$ cat src/rtl/fft_pkg.sv
// Shared FFT definitions: twiddle Q-format constants, twiddle/quadrant types and
// the constant function that builds the quarter-wave cosine table at elaboration.
package fft_pkg;

   localparam int  TWID_WIDTH_DEF = 16;
   localparam real PI             = 3.14159265358979323846;

   typedef logic signed [TWID_WIDTH_DEF-1:0] tw_t;
   typedef logic [1:0]                       quad_t;

   // Full-scale magnitude of a signed Q1.(w-1) value; kept symmetric so negation never overflows.
   function automatic int q_scale(input int w);
      return (1 << (w - 1)) - 1;
   endfunction

   // r stays within the first quadrant, so the scaled cosine is never negative.
   function automatic int cos_q(input int r, input int n, input int w);
      real a;
      a = $cos(2.0 * PI * real'(r) / real'(n)) * real'(q_scale(w));
      return $rtoi(a + 0.5);
   endfunction

endpackage

$ cat src/rtl/twiddle_rom.sv
// Registered quarter-wave cosine ROM, two read ports, 1-cycle latency.
// Each port can negate its entry as it is registered, which keeps the twiddle output fully registered.
module twiddle_rom
   import fft_pkg::*;
#(
   parameter int N_POINTS   = 64,
   parameter int TWID_WIDTH = 16,
   parameter int AW         = 5
) (
   input  logic                  clk,
   input  logic                  rst_n,
   input  logic                  en,
   input  logic [AW-1:0]         addr_a,
   input  logic                  neg_a,
   input  logic [AW-1:0]         addr_b,
   input  logic                  neg_b,
   output logic [TWID_WIDTH-1:0] rd_a,
   output logic [TWID_WIDTH-1:0] rd_b
);

   localparam int DEPTH = N_POINTS / 4 + 1;

   logic [TWID_WIDTH-1:0] rom [0:DEPTH-1];

   for (genvar g = 0; g < DEPTH; g++) begin : g_rom
      assign rom[g] = TWID_WIDTH'(cos_q(g, N_POINTS, TWID_WIDTH));
   end

   always_ff @(posedge clk) begin
      if (!rst_n) begin
         rd_a <= '0;
         rd_b <= '0;
      end else if (en) begin
         rd_a <= neg_a ? -rom[addr_a] : rom[addr_a];
         rd_b <= neg_b ? -rom[addr_b] : rom[addr_b];
      end
   end

endmodule

$ cat src/rtl/twiddle_gen.sv
// twiddle_gen: streaming W_N^k generator for one radix-4 DIT stage, 2-cycle aligned with the data.
// Optional macro TWID_GEN_INVERSE_EN adds per-sample input inv that conjugates the twiddle (IFFT).
module twiddle_gen
   import fft_pkg::*;
#(
   parameter int N_POINTS   = 64,
   parameter int LOG2N      = 6,
   parameter int STAGE      = 0,
   parameter int DATA_WIDTH = 21,
   parameter int TWID_WIDTH = 16
) (
   input  logic                  clk,
   input  logic                  rst_n,
   input  logic                  in_valid,
   input  logic                  in_sync,
`ifdef TWID_GEN_INVERSE_EN
   input  logic                  inv,
`endif
   input  logic [DATA_WIDTH-1:0] in_r,
   input  logic [DATA_WIDTH-1:0] in_i,
   output logic                  out_valid,
   output logic                  out_last,
   output logic [DATA_WIDTH-1:0] out_r,
   output logic [DATA_WIDTH-1:0] out_i,
   output logic [TWID_WIDTH-1:0] tw_r,
   output logic [TWID_WIDTH-1:0] tw_i,
   output logic                  frame_err
);

   // state | meaning
   // IDLE  | waiting for a sync sample; unsynced samples are dropped
   // RUN   | counting samples modulo N_POINTS, across frames
   localparam logic [0:0] IDLE = 1'b0;
   localparam logic [0:0] RUN  = 1'b1;

   localparam int LOG2L = 2 * (STAGE + 1);
   localparam int L     = 1 << LOG2L;
   localparam int AW    = LOG2N - 1;
   localparam int KW    = LOG2N + 2;
   localparam logic [AW-1:0]    QUARTER = AW'(N_POINTS / 4);
   localparam logic [LOG2N-1:0] N_LAST  = LOG2N'(N_POINTS - 1);

   logic [0:0]       state;
   logic [LOG2N-1:0] n;
   logic             inv_s;
   logic             accept;
   logic             sync_err;
   logic [LOG2N-1:0] n_cur;
   logic [KW-1:0]    p, leg, j, prod;
   logic [LOG2N-1:0] k;
   quad_t            q;
   logic [AW-1:0]    r;

`ifdef TWID_GEN_INVERSE_EN
   assign inv_s = inv;
`else
   assign inv_s = 1'b0;
`endif

   always_comb begin
      accept   = in_valid & ((state == RUN) | in_sync);
      sync_err = in_valid & in_sync & (state == RUN) & (n != '0);
      n_cur    = in_sync ? '0 : n;
      p        = KW'(n_cur) & KW'(L - 1);
      leg      = p >> (LOG2L - 2);
      j        = p & KW'(L / 4 - 1);
      prod     = leg * j;
      k        = LOG2N'(prod << (LOG2N - LOG2L));
      q        = k[LOG2N-1 -: 2];
      r        = {1'b0, k[LOG2N-3:0]};
   end

   logic                  v1, last1, err1, neg_a1, neg_b1;
   logic [DATA_WIDTH-1:0] r1, i1;
   logic [AW-1:0]         addr_a1, addr_b1;

   // Odd quadrants swap which ROM port feeds the real part; signs follow cos - j*sin per quadrant.
   always_ff @(posedge clk) begin
      if (!rst_n) begin
         state   <= IDLE;
         n       <= '0;
         v1      <= 1'b0;
         last1   <= 1'b0;
         err1    <= 1'b0;
         r1      <= '0;
         i1      <= '0;
         addr_a1 <= '0;
         addr_b1 <= '0;
         neg_a1  <= 1'b0;
         neg_b1  <= 1'b0;
      end else begin
         v1 <= accept;
         if (accept) begin
            state   <= RUN;
            n       <= n_cur + 1'b1;
            last1   <= (n_cur == N_LAST);
            err1    <= sync_err;
            r1      <= in_r;
            i1      <= in_i;
            addr_a1 <= q[0] ? QUARTER - r : r;
            addr_b1 <= q[0] ? r : QUARTER - r;
            neg_a1  <= q[0] ^ q[1];
            neg_b1  <= ~q[1] ^ inv_s;
         end
      end
   end

   logic                  v2, last2, err2;
   logic [DATA_WIDTH-1:0] r2, i2;

   always_ff @(posedge clk) begin
      if (!rst_n) begin
         v2    <= 1'b0;
         last2 <= 1'b0;
         err2  <= 1'b0;
         r2    <= '0;
         i2    <= '0;
      end else begin
         v2 <= v1;
         if (v1) begin
            last2 <= last1;
            err2  <= err1;
            r2    <= r1;
            i2    <= i1;
         end
      end
   end

   twiddle_rom #(
      .N_POINTS   (N_POINTS),
      .TWID_WIDTH (TWID_WIDTH),
      .AW         (AW)
   ) u_rom (
      .clk    (clk),
      .rst_n  (rst_n),
      .en     (v1),
      .addr_a (addr_a1),
      .neg_a  (neg_a1),
      .addr_b (addr_b1),
      .neg_b  (neg_b1),
      .rd_a   (tw_r),
      .rd_b   (tw_i)
   );

   assign out_valid = v2;
   assign out_last  = v2 & last2;
   assign frame_err = v2 & err2;
   assign out_r     = r2;
   assign out_i     = i2;

endmodule

$ cat config.mk
export PLATFORM = asap7
export DESIGN_NAME = twiddle_gen
export DESIGN_NICKNAME = d
export VERILOG_FILES = /design/src/rtl/fft_pkg.sv /design/src/rtl/twiddle_rom.sv /design/src/rtl/twiddle_gen.sv
export SDC_FILE = /design/constraint.sdc
export NUM_CORES = 1
export LEC_CHECK = 0
export BUFFER_PORTS_ARGS = -buffer_cell BUFx4_ASAP7_75t_R
export CORE_ASPECT_RATIO = 1.75
export CORE_MARGIN = 1
export CORE_UTILIZATION = 39
export CORNER = WC
export DETAILED_ROUTE_END_ITERATION = 10
export SETUP_SLACK_MARGIN = 40.0
export SLEW_MARGIN = 10
export SYNTH_ARGS = -nofsm -noshare
export SYNTH_HDL_FRONTEND = slang
export SYNTH_SLANG_ARGS = --single-unit
$ cat constraint.sdc
# times in ps, capacitances in fF
create_clock -name clk -period 850 [get_ports clk]
set_input_delay 0 -clock clk [delete_from_list [all_inputs] [get_ports clk]]
set_output_delay 0 -clock clk [all_outputs]
set_load 2 [all_outputs]
After elaboration in Yosys (flattened, before gate mapping)
Memory sizes are Yosys's and may differ from the RTL's.
Cells that the tools add are included.
{"block": "op_classes", "n_addsub": 2, "mul": 0, "div": 0, "magnitude_cmp": 1, "eq_ne": 1, "n_shift": 0, "n_mux": 4, "bitwise_logic": 8, "n_reduce_logical": 1}
{"operator": "$mux W16", "count": 3}
{"operator": "$neg A16 Y16", "count": 1}
{"operator": "$add A6 B1 Y6 const B", "count": 1}
{"operator": "$and A1 B1 Y1", "count": 6}
{"operator": "$eq A6 B6 Y1 const B", "count": 1}
{"operator": "$ge A6 B6 Y1 const B", "count": 1}
{"operator": "$mux W6", "count": 1}
{"operator": "$not A5 Y6", "count": 1}
{"operator": "$reduce_bool A6 Y1", "count": 1}
{"operator": "$or A1 B1 Y1", "count": 1}
{"block": "word_totals", "regBits": 114, "latch_bits": 0, "ram_bits": 0, "rom_bits": 512, "in_bits": 46, "elab_cells": 32, "n_memories": 1}
{"name": "(no name shown)", "words": 32, "width": 16, "read_ports": 1, "rd_ports_with_merged_regs": 0, "wr": 0, "line": "twiddle_rom.sv:35", "source": "rd_b <= neg_b ? -rom[addr_b] : rom[addr_b];"}

Longest topological paths before layout
Gate-level depths: netlist (run 1).
{"block": "depth", "word_depth": 6, "ltp_mapped": 6, "ltp_nobuf": 4}

Cells and area by module
Synthesis (run 1) repeated with hierarchy kept, for this count alone.
{"block": "hier_totals", "cells_unflattened": 817, "area_unflattened_um2": 100.238}
{"mod": "twiddle_gen", "instances": 1, "cells_each": 476, "area_per_inst_um2": 61.294, "seq_area_each_um2": 28.285}
{"mod": "twiddle_rom", "instances": 1, "cells_each": 341, "area_per_inst_um2": 38.943, "seq_area_each_um2": 9.331}

Worst setup path after synthesis (run 1)
Ideal clock, no wire load.
{"block": "synth_path", "kind": "register to register", "from": "register neg_b1 (netlist name)", "to": "register i1[0]", "t_arrival_ps": 334.3, "path_slack_ps": 488.4, "stages_incl_launch_ff": 7, "n_path_buf": 3, "path_cell_list": "DFFHQNx1 > INVx2 > OAI21x1 > BUFx6f > BUFx6f > OA211x2 > BUFx3"}
{"item": "end signal, assigned", "line": "twiddle_gen.sv:99", "source": "i1 <= in_i;"}
{"item": "end, declared", "line": "twiddle_gen.sv:74", "source": "logic [DATA_WIDTH-1:0] r1, i1;"}

Worst setup path after layout (run 1)
{"block": "layout_path", "from": "register v1", "to": "register i2[4] (netlist: out_i[4])"}
{"item": "start, declared", "line": "twiddle_gen.sv:73", "source": "logic v1, last1, err1, neg_a1, neg_b1;"}
{"item": "start signal, assigned", "line": "twiddle_gen.sv:92", "source": "v1 <= accept;"}
{"item": "end signal, assigned", "line": "twiddle_gen.sv:124", "source": "i2 <= i1;"}
{"item": "end, declared", "line": "twiddle_gen.sv:109", "source": "logic [DATA_WIDTH-1:0] r2, i2;"}
No word-level cell between the ends.

==> flow_metrics.env, run 1 <==
export IMPL_period_share_pct=54.3
export IMPL_synth_seq_cells=99
export IMPL_dpl_instance_area_um2=69.1
export IMPL_finalInstanceArea_um2=77.3
export IMPL_hpwl_um=744
export IMPL_die_y_um=19.0
export IMPL_numCtsBuffers=9
export IMPL_cp_arrival_ps=538
export IMPL_synth_xor_area_share_pct=0.498
export IMPL_synth_comb_area_leader="buffers and inverters"
export IMPL_diodes=0
export IMPL_cts_root_buf="BUFx4"
export IMPL_tns_ps=0
export IMPL_yosys_most_used_dff="DFFHQNx1"
export IMPL_whs_path_depth=5
export IMPL_ys_types=24
export IMPL_r2r_start="v1"
export IMPL_rr_worst_depth=3
export IMPL_slew_viol_final=0
export IMPL_worstMarginPinSlew_ps=247
export IMPL_firstDrtPassIters=4
export IMPL_min_period_ps=462
export IMPL_crit_fanout=62
export IMPL_hold_class="in -> reg"
export IMPL_relSlewSlack_pct=22.7
export IMPL_synth_simple_area_share_pct=15.5
export IMPL_syn_to_final_growth_pct=20.0
export IMPL_port_buffers=120
export IMPL_chipWidth_um=11.7
export IMPL_vias=4114
export IMPL_r2r_slack_ps=388
export IMPL_yosysSeqAreaShare_pct=44.8
export IMPL_ir_worst_vdd_uv=962
export IMPL_grt_pass1_wl_um=1830
export IMPL_gp_congestion=0.535
export IMPL_finalHoldViolCount=0
export IMPL_drc=0
export IMPL_leakage_nw=1040
export IMPL_htreeDepth=3
export IMPL_outcome="finished clean"
export IMPL_clk_pin_slew_ps=45
export IMPL_synthArstFlopShare_pct=0
export IMPL_synth_most_common_cell="BUFx2"
export IMPL_worstHoldStart="in_valid"
export IMPL_clk_path_buf_depth=2
export IMPL_r2r_end="out_i[4]"
export IMPL_worstPathCellList="INVx4, BUFx2, OA211x2"
export IMPL_netlist_area_um2=64.5
export IMPL_synth_area_leader_cell="DFFHQNx1"
export IMPL_clock_latency_ps=98
export IMPL_yosys_area_top_type_share_pct=44.8
export IMPL_clock_sinks=99
export IMPL_ant_nets=0
export IMPL_finalPower_mw=0.227
export IMPL_ys_top_cells_by_area="DFFHQNx1 45%, OA211x2 16%, BUFx2 13%"
export IMPL_grt_max_degree=98
export IMPL_initial_core_util_pct=39.8
export IMPL_max_cap_violations=0
export IMPL_die_area_um2=223
export IMPL_holdWs_ps=7.16
export IMPL_syn_inst=514
export IMPL_core_area_um2=162
export IMPL_pwr_density_cell_nw_per_um2=2930
export IMPL_rows=62
export IMPL_syn_avg_cell_area_um2=0.125
export IMPL_worst_setup_path_type="reg -> reg"
export IMPL_cpPeakStageDelay_ps=128
export IMPL_clock_fmax_ghz=2.17
export IMPL_wl_um=1130
export IMPL_cts_setup_buffers=0
export IMPL_holdPathEnd="n[3]"
export IMPL_setup_violations=0
export IMPL_synthAdderAreaFrac_pct=0
export IMPL_ys_warn_count=1
export IMPL_track_usage_pct=6.31
export IMPL_drt_iter0_markers=125
export IMPL_cts_tree="built"
export IMPL_grt_pass1_vias=4039
export IMPL_grt_overflow=0
export IMPL_pin_count=123
export IMPL_via_per_inst=5.72
export IMPL_finClkSkew_ps=7.02
export IMPL_start_kind="flip-flop"
export IMPL_drive_above_1_share_pct=55.0
export IMPL_final_nets=636
export IMPL_wl_per_cell_um=1.57
export IMPL_rsz0062_at_grt="false"
export IMPL_synth_commonest_cells="119 x BUFx2, 99 x DFFHQNx1, 88 x NAND2x1, 88 x OA211x2, 54 x INVx1"
export IMPL_cp_data_required_time_ps=926
export IMPL_synth_compound_gate_area_share_pct=17.5
export IMPL_cp_end_kind="flip-flop"
export IMPL_slowest_stage="BUFx2"
[routing by layer]
| layer | wire length, um | track usage (%) | vias to the layer above |
|---|---|---|---|
| M6 | 0 | 0 | 0 |
| M4 | 102 | 2.80 | 71 |
| M1 | - | - | 1703 |
| M3 | 555 | 12.8 | 226 |
| M7 | 0 | 0 | - |
| M2 | 411 | 12.5 | 2114 |
| M5 | 59 | 2.81 | 0 |
[through the flow]
step	util (%)	cells	setup WS [ps]
global placement	42.7	614	398
CTS	47.8	719	386
detailed placement	42.7	614	391
finish	47.8	719	388
global route	47.8	719	370
floorplan	-	515	488
[worst max-delay path, delay by kind of cell, from the launching register on]
family	cells	cell delay, ps
buffers and inverters	2	236
AOI/OAI and AO/OA	1	71
DFF	1	123
[where the power goes]
part / switching (mW) / internal, mW / total [mW]
clock network: 0.0385 / 0.0239 / 0.0624
registers: 0.00431 / 0.117 / 0.121
logic: 0.0173 / 0.0251 / 0.0431
[registers in the layout, summed over array words and instances (netlist names), 6 cells and up]
signal  cells
i1         21
out_i      21
out_r      21
r1         21
n           6
[final cells by class]
class	instances	area, um2
Fill cell	843	84.5
Tap cell	124	3.62
Timing Repair Buffer	211	18.9
Clock inverter	5	0.539
Sequential cell	99	28.9
Clock buffer	11	1.24
Tie cell	2	0.0875
Multi-Input combinational cell	212	21.6
Inverter	55	2.46
[cells in the final DEF, fill, tap and decap left out]
cell type  netlist  routed
AND2x2           4       4
AND3x1           3       3
AND4x1           2       2
AO21x1           2       2
AO32x1           1       1
AOI21x1          1       1
BUFx10           0       1
BUFx2          119      90
BUFx4            0     129
BUFx4f           0       1
BUFx5            0       1
DFFHQNx1        99      99
INVx1           54      53
INVx2            1       1
INVx4            0       1
INVx5            0       3
INVx6            0       2
NAND2x1         88      88
NOR2x1           5       5
OA211x2         88      88
OA21x2           2       2
OAI21x1          2       2
OAI22x1          1       1
OR2x2            2       2
OR3x1            4       4
OR4x1            3       3
OR5x1            2       2
TIELOx1          1       2
XOR2x2           2       2
[worst max-delay path by stage]
stage	startpoint	to	slack, ps
final	v1	out_i[4]	388
after global routing	v1	out_i[8]	370
after CTS	v1	out_i[7]	386
after detailed placement	v1	out_i[4]	391
after global placement	v1	out_i[6]	398
after floorplan	neg_b1	i1[0]	488
[kinds of logic (layout without fill, tap and decap cells)]
group / Yosys count / in the layout
buffers and inverters: 202 / 282
and+or+nand+nor: 113 / 113
DFF: 99 / 99
AOI/OAI and AO/OA: 97 / 97
xor gates and xnor gates: 2 / 2
other: 1 / 2
[what timing repair did]
action	CTS	global route
hold buffers	89	0
resized for setup	0	0
hold endpoints to repair	48	0
(Power assumes the default switching activity.)
==> run 2, diff against run 1 <==
--- a/config.mk
+++ b/config.mk
@@ -5,6 +5,7 @@
 export SDC_FILE = /design/constraint.sdc
 export NUM_CORES = 1
 export LEC_CHECK = 0
+export ABC_AREA = 1
 export BUFFER_PORTS_ARGS = -buffer_cell BUFx4_ASAP7_75t_R
 export CORE_ASPECT_RATIO = 1.75
 export CORE_MARGIN = 1
==> constraint.sdc (replaced) <==
# times in ps, capacitances in fF
create_clock -name clk -period 440 [get_ports clk]
set_input_delay 0 -clock clk [delete_from_list [all_inputs] [get_ports clk]]
set_output_delay 0 -clock clk [all_outputs]
set_load 2 [all_outputs]
==> flow_metrics.env, run 2 <==
export IMPL_outcome="finished clean"
export IMPL_fillers=835
export IMPL_port_buffers=120
export IMPL_clock_sinks=99
export IMPL_grt_max_degree=52
export IMPL_gp_congestion=0.519
export IMPL_crit_fanout=47
export IMPL_hpwl_um=811
export IMPL_leakage_nw=1090
export IMPL_rsz0062_at_grt="false"
export IMPL_finalHoldViolCount=0
export IMPL_chipWidth_um=11.5
export IMPL_cp_arrival_ps=439
export IMPL_track_usage_pct=6.91
export IMPL_seqPwrFrac_pct=48.4
export IMPL_synth_most_common_cell="DFFHQNx1"
export IMPL_multi_input_area_um2=22.2
export IMPL_r2r_start="neg_b1"
export IMPL_htreeDepth=3
export IMPL_finalInstanceArea_um2=80.5
export IMPL_ys_warn_count=1
export IMPL_worstMarginPinSlew_ps=189
export IMPL_initial_core_util_pct=39.5
export IMPL_synth_seq_cells=99
export IMPL_numCtsBuffers=9
export IMPL_grt_pass1_vias=4309
export IMPL_dpl_instance_area_um2=71.3
export IMPL_grt_pass1_wl_um=1940
export IMPL_ir_worst_vdd_uv=2330
export IMPL_diodes=0
export IMPL_final_common_cell="BUFx4"
export IMPL_final_cell_mix="129 x BUFx4, 98 x DFFHQNx1, 95 x OA21x2, 90 x BUFx2, 78 x INVx1"
export IMPL_rows=61
export IMPL_wl_um=1180
export IMPL_netlist_area_um2=61.5
export IMPL_core_area_um2=156
export IMPL_vias=4246
export IMPL_holdPathEnd="n[4]"
export IMPL_max_cap_violations=0
export IMPL_wl_per_cell_um=1.57
export IMPL_synthArstFlopShare_pct=0
export IMPL_whs_path_depth=6
export IMPL_worst_setup_path_type="reg -> reg"
export IMPL_worstHoldStart="in_valid"
export IMPL_cts_setup_buffers=0
export IMPL_clock_fmax_ghz=2.77
export IMPL_relSlewSlack_pct=41.1
export IMPL_drc=0
export IMPL_period_share_pct=82.0
export IMPL_finClkSkew_ps=7.25
export IMPL_r2r_end="i1[3]"
export IMPL_grt_overflow=0
export IMPL_yosys_most_used_dff="DFFHQNx1"
export IMPL_tns_ps=0
export IMPL_via_per_inst=5.65
export IMPL_clock_latency_ps=97
export IMPL_r2r_slack_ps=79
export IMPL_power_internal_mw=0.361
export IMPL_synth_commonest_cells="99 x DFFHQNx1, 95 x OA21x2, 80 x INVx1, 60 x BUFx2"
export IMPL_die_area_um2=214
export IMPL_cts_root_buf="BUFx4"
export IMPL_yosysSeqAreaShare_pct=46.9
export IMPL_hold_class="in -> reg"
export IMPL_yosys_area_top_type_share_pct=46.9
export IMPL_ys_top_cells_by_area="DFFHQNx1 47%, OA21x2 16%, BUFx2 7.1%"
export IMPL_switching_share_pct=25.0
export IMPL_power_frac_comb_pct=19.8
export IMPL_die_y_um=18.6
export IMPL_final_nets=671
export IMPL_cp_data_required_time_ps=518
export IMPL_rr_worst_depth=5
export IMPL_clk_pin_slew_ps=47
export IMPL_cts_tree="built"
export IMPL_min_period_ps=361
export IMPL_slew_viol_final=0
export IMPL_regArea_um2=28.9
export IMPL_synth_area_leader_cell="DFFHQNx1"
export IMPL_clk_path_buf_depth=2
export IMPL_pwr_density_cell_nw_per_um2=6010
export IMPL_drive_above_1_share_pct=56.5
export IMPL_syn_avg_cell_area_um2=0.129
export IMPL_syn_to_final_growth_pct=30.8
export IMPL_setup_violations=0
export IMPL_power_switching_mw=0.121
export IMPL_ys_types=25
export IMPL_pin_count=123
export IMPL_ant_nets=0
export IMPL_clock_power_share_pct=31.8
export IMPL_cp_end_kind="flip-flop"
export IMPL_syn_inst=476
export IMPL_start_kind="flip-flop"
export IMPL_firstDrtPassIters=3
export IMPL_drt_iter0_markers=57
-- run 2: cell types whose count changed in the layout (fill, tap and decap cells not counted), moves of 3 or more --
cell / previous run / this run
OA21x2: 2 / 95
OA211x2: 88 / 19
NAND2x1: 88 / 23
INVx1: 53 / 78
AOI21x1: 1 / 25
AO21x1: 2 / 25
OR3x1: 4 / 0
NAND3x1: 0 / 3
NOR2x1: 5 / 8
-- run 2: logic make-up (layout without fill, tap and decap cells) --
kind of cell | Yosys count | in the layout | share of synthesized area, %
AO/OA/AOI/OAI | 170 | 170 | 28.9
other | 1 | 2 | 0.0711
flip-flops | 99 | 99 | 46.9
AND/OR/NAND/NOR | 46 | 46 | 7.25
buffers and inverters | 160 | 313 | 16.9
-- run 2: layout make-up --
cell class / instances / area share [%]
flip-flops and latches: 99 / 35.9
clock inverters: 3 / 0.707
inverters: 82 / 4.55
repair buffers: 215 / 24.1
clock buffers: 13 / 2.63
multi-input cells: 216 / 27.6
tie cells: 2 / 0.109
well taps: 122 / 4.42
-- run 2: worst max-delay path by stage --
stage | to | cells past startpoint | start | slack (ps)
final | i1[3] | 5 | neg_b1 | 79
after global routing | i1[3] | 5 | neg_b1 | 70
after CTS | i1[5] | 5 | neg_b1 | 85
after detailed placement | i1[20] | 5 | neg_b1 | 91
after global placement | i1[20] | 5 | neg_b1 | 102
after floorplan | r1[13] | 6 | neg_b1 | 131
-- run 2: through the flow --
step	hold slack [ps]	worst slack, ps	power, mW	utilization, %	std cells
6_report	6.45	79.0	0.483	51.7	752
5_1_grt	2.85	70.0	0.497	51.7	752
4_1_cts	2.40	84.8	0.486	51.7	752
3_5_place_dp	67.5	90.5	0.329	45.8	647
3_3_place_gp	67.7	102	0.328	45.8	647
2_1_floorplan	20.2	131	0.309	-	477
-- run 2: worst max-delay path, stage by stage, from the launching register on --
cell and delay (ps):
DFFHQNx1 93, INVx2 22, OAI21x1 45, BUFx6f 70
OA21x2 58, OA21x2 32
-- run 2: power by group through the flow --
stage	registers (mW)	logic, mW	clock network, mW
after CTS	0.234	0.0965	0.156
final	0.234	0.0956	0.154
after floorplan	0.242	0.0668	0
after global placement	0.243	0.0852	0
after global routing	0.235	0.101	0.162
after detailed placement	0.243	0.0859	0
-- run 2: routing by layer --
layer	global-route usage, %	up-vias	wire length, um	share of wire [%]
M4	2.75	73	82	7.0
M7	0	-	0	0
M3	14.8	194	600	51
M5	2.78	0	57	4.8
M6	0	0	0	0
M2	13.4	2211	436	37
M1	-	1768	-	-
-- run 2: repair_timing --
item	4_1_cts	5_1_grt
endpoints found under the setup margin	0	0
hold endpoints to repair	51	0
resized for setup	0	0
hold buffers	89	0
==> run 3, diff against run 2 <==
==> constraint.sdc (replaced) <==
# times in ps, capacitances in fF
create_clock -name clk -period 350 [get_ports clk]
set_input_delay 0 -clock clk [delete_from_list [all_inputs] [get_ports clk]]
set_output_delay 0 -clock clk [all_outputs]
set_load 2 [all_outputs]
==> flow_metrics.env, run 3 (same netlist as run 2, synthesis figures left out) <==
export IMPL_outcome="finished clean"
export IMPL_slew_viol_final=0
export IMPL_drc=0
export IMPL_worst_setup_path_type="reg -> reg"
export IMPL_hold_class="in -> reg"
export IMPL_finClkSkew_ps=5.57
export IMPL_worstMarginPinSlew_ps=173
export IMPL_final_nets=688
export IMPL_clock_latency_ps=95
export IMPL_grt_overflow=0
export IMPL_clk_path_buf_depth=2
export IMPL_period_share_pct=88.3
export IMPL_drive_above_1_share_pct=58.3
export IMPL_final_cell_mix="129 x BUFx4, 103 x BUFx2, 98 x DFFHQNx1, 95 x OA21x2, 75 x INVx1"
export IMPL_r2r_slack_ps=41
export IMPL_chipWidth_um=11.5
export IMPL_relSlewSlack_pct=45.9
export IMPL_cts_root_buf="BUFx4"
export IMPL_regArea_um2=28.9
export IMPL_drt_iter0_markers=71
export IMPL_via_per_inst=5.62
export IMPL_pin_count=123
export IMPL_diodes=0
export IMPL_firstDrtPassIters=3
export IMPL_numCtsBuffers=9
export IMPL_multi_input_area_um2=22.2
export IMPL_finalHoldViolCount=0
export IMPL_tns_ps=0
export IMPL_grt_pass1_wl_um=1980
export IMPL_grt_max_degree=42
export IMPL_rsz0062_at_grt="true"
export IMPL_min_period_ps=309
export IMPL_cp_arrival_ps=384
export IMPL_wl_per_cell_um=1.57
export IMPL_hpwl_um=823
export IMPL_die_y_um=18.6
export IMPL_clock_fmax_ghz=3.24
export IMPL_htreeDepth=3
export IMPL_fillers=835
export IMPL_ant_nets=0
export IMPL_final_common_cell="BUFx4"
export IMPL_pwr_density_cell_nw_per_um2=7280
export IMPL_max_cap_violations=0
export IMPL_die_area_um2=214
export IMPL_grt_pass1_vias=4324
export IMPL_ir_worst_vdd_uv=2860
export IMPL_clk_pin_slew_ps=40
export IMPL_initial_core_util_pct=39.5
export IMPL_rows=61
export IMPL_port_buffers=120
export IMPL_finalPower_mw=0.596
export IMPL_core_area_um2=156
export IMPL_gp_congestion=0.529
export IMPL_leakage_nw=1130
export IMPL_cts_tree="built"
export IMPL_syn_to_final_growth_pct=33.0
export IMPL_wl_um=1210
export IMPL_crit_fanout=28
export IMPL_setup_violations=0
export IMPL_vias=4319
export IMPL_track_usage_pct=7.05
export IMPL_start_kind="flip-flop"
export IMPL_clock_sinks=99
export IMPL_cp_data_required_time_ps=425
export IMPL_cp_end_kind="flip-flop"
run 3: worst paths after layout:
check                            endpoint  depth (start not counted)     start
worst max-delay path               i1[20]                          6    neg_b1
worst min-delay path                 n[4]                          6  in_valid
worst max register to register     i1[20]                          6    neg_b1
worst min register to register  out_r[10]                          1    r1[10]
run 3: critical path, stage by stage, from the launching register on:
cell,delay [ps]
DFFHQNx1,92
INVx2,18
OAI21x1,26
BUFx3,38
BUFx12f,32
OA21x2,41
OA21x2,31
run 3: what timing repair did:
item	4_1_cts	5_1_grt
endpoints found under the setup margin	78	41
hold buffers	89	1
setup buffers	3	6
gates resized for setup	13	7
hold endpoints to repair	58	3
gates cloned	1	0
pin swaps	1	4
run 3: area by class of cell:
class / instances / area share (%)
Inverter: 82 / 4.56
Tie cell: 2 / 0.107
Clock inverter: 2 / 0.178
Sequential cell: 99 / 35.3
Clock buffer: 14 / 2.51
Multi-Input combinational cell: 216 / 27.2
Tap cell: 122 / 4.35
Timing Repair Buffer: 232 / 25.8
run 3: per-stage QoR:
step / util, % / instance area [um2] / worst slack (ps) / hold slack, ps / cells
floorplan: - / 61.6 / 41.4 / 20.2 / 477
global placement: 46.1 / 71.7 / 6.30 / 67.2 / 653
detailed placement: 46.1 / 71.7 / 2.29 / 67.8 / 653
CTS: 52.1 / 81.1 / 40.1 / 0.413 / 762
global route: 52.6 / 81.8 / 37.4 / 6.01 / 769
finish: 52.6 / 81.8 / 40.9 / 12.2 / 769
run 3: power breakdown:
part           switching [mW]  total (mW)  internal [mW]
registers             0.00862       0.294          0.286
clock network          0.0852       0.177         0.0914
logic                  0.0517       0.125         0.0724
total                   0.146       0.596          0.449
run 3: layer usage:
metal  part of all wire [%]  GRT usage [%]  wire, um  up-vias
M1                        -              -         -     1802
M2                       38           14.0       462     2239
M3                       50           15.1       609      207
M4                      6.4           2.40        77       71
M5                      4.9           2.91        59        0
M6                        0              0         0        0
M7                        0              0         0        -
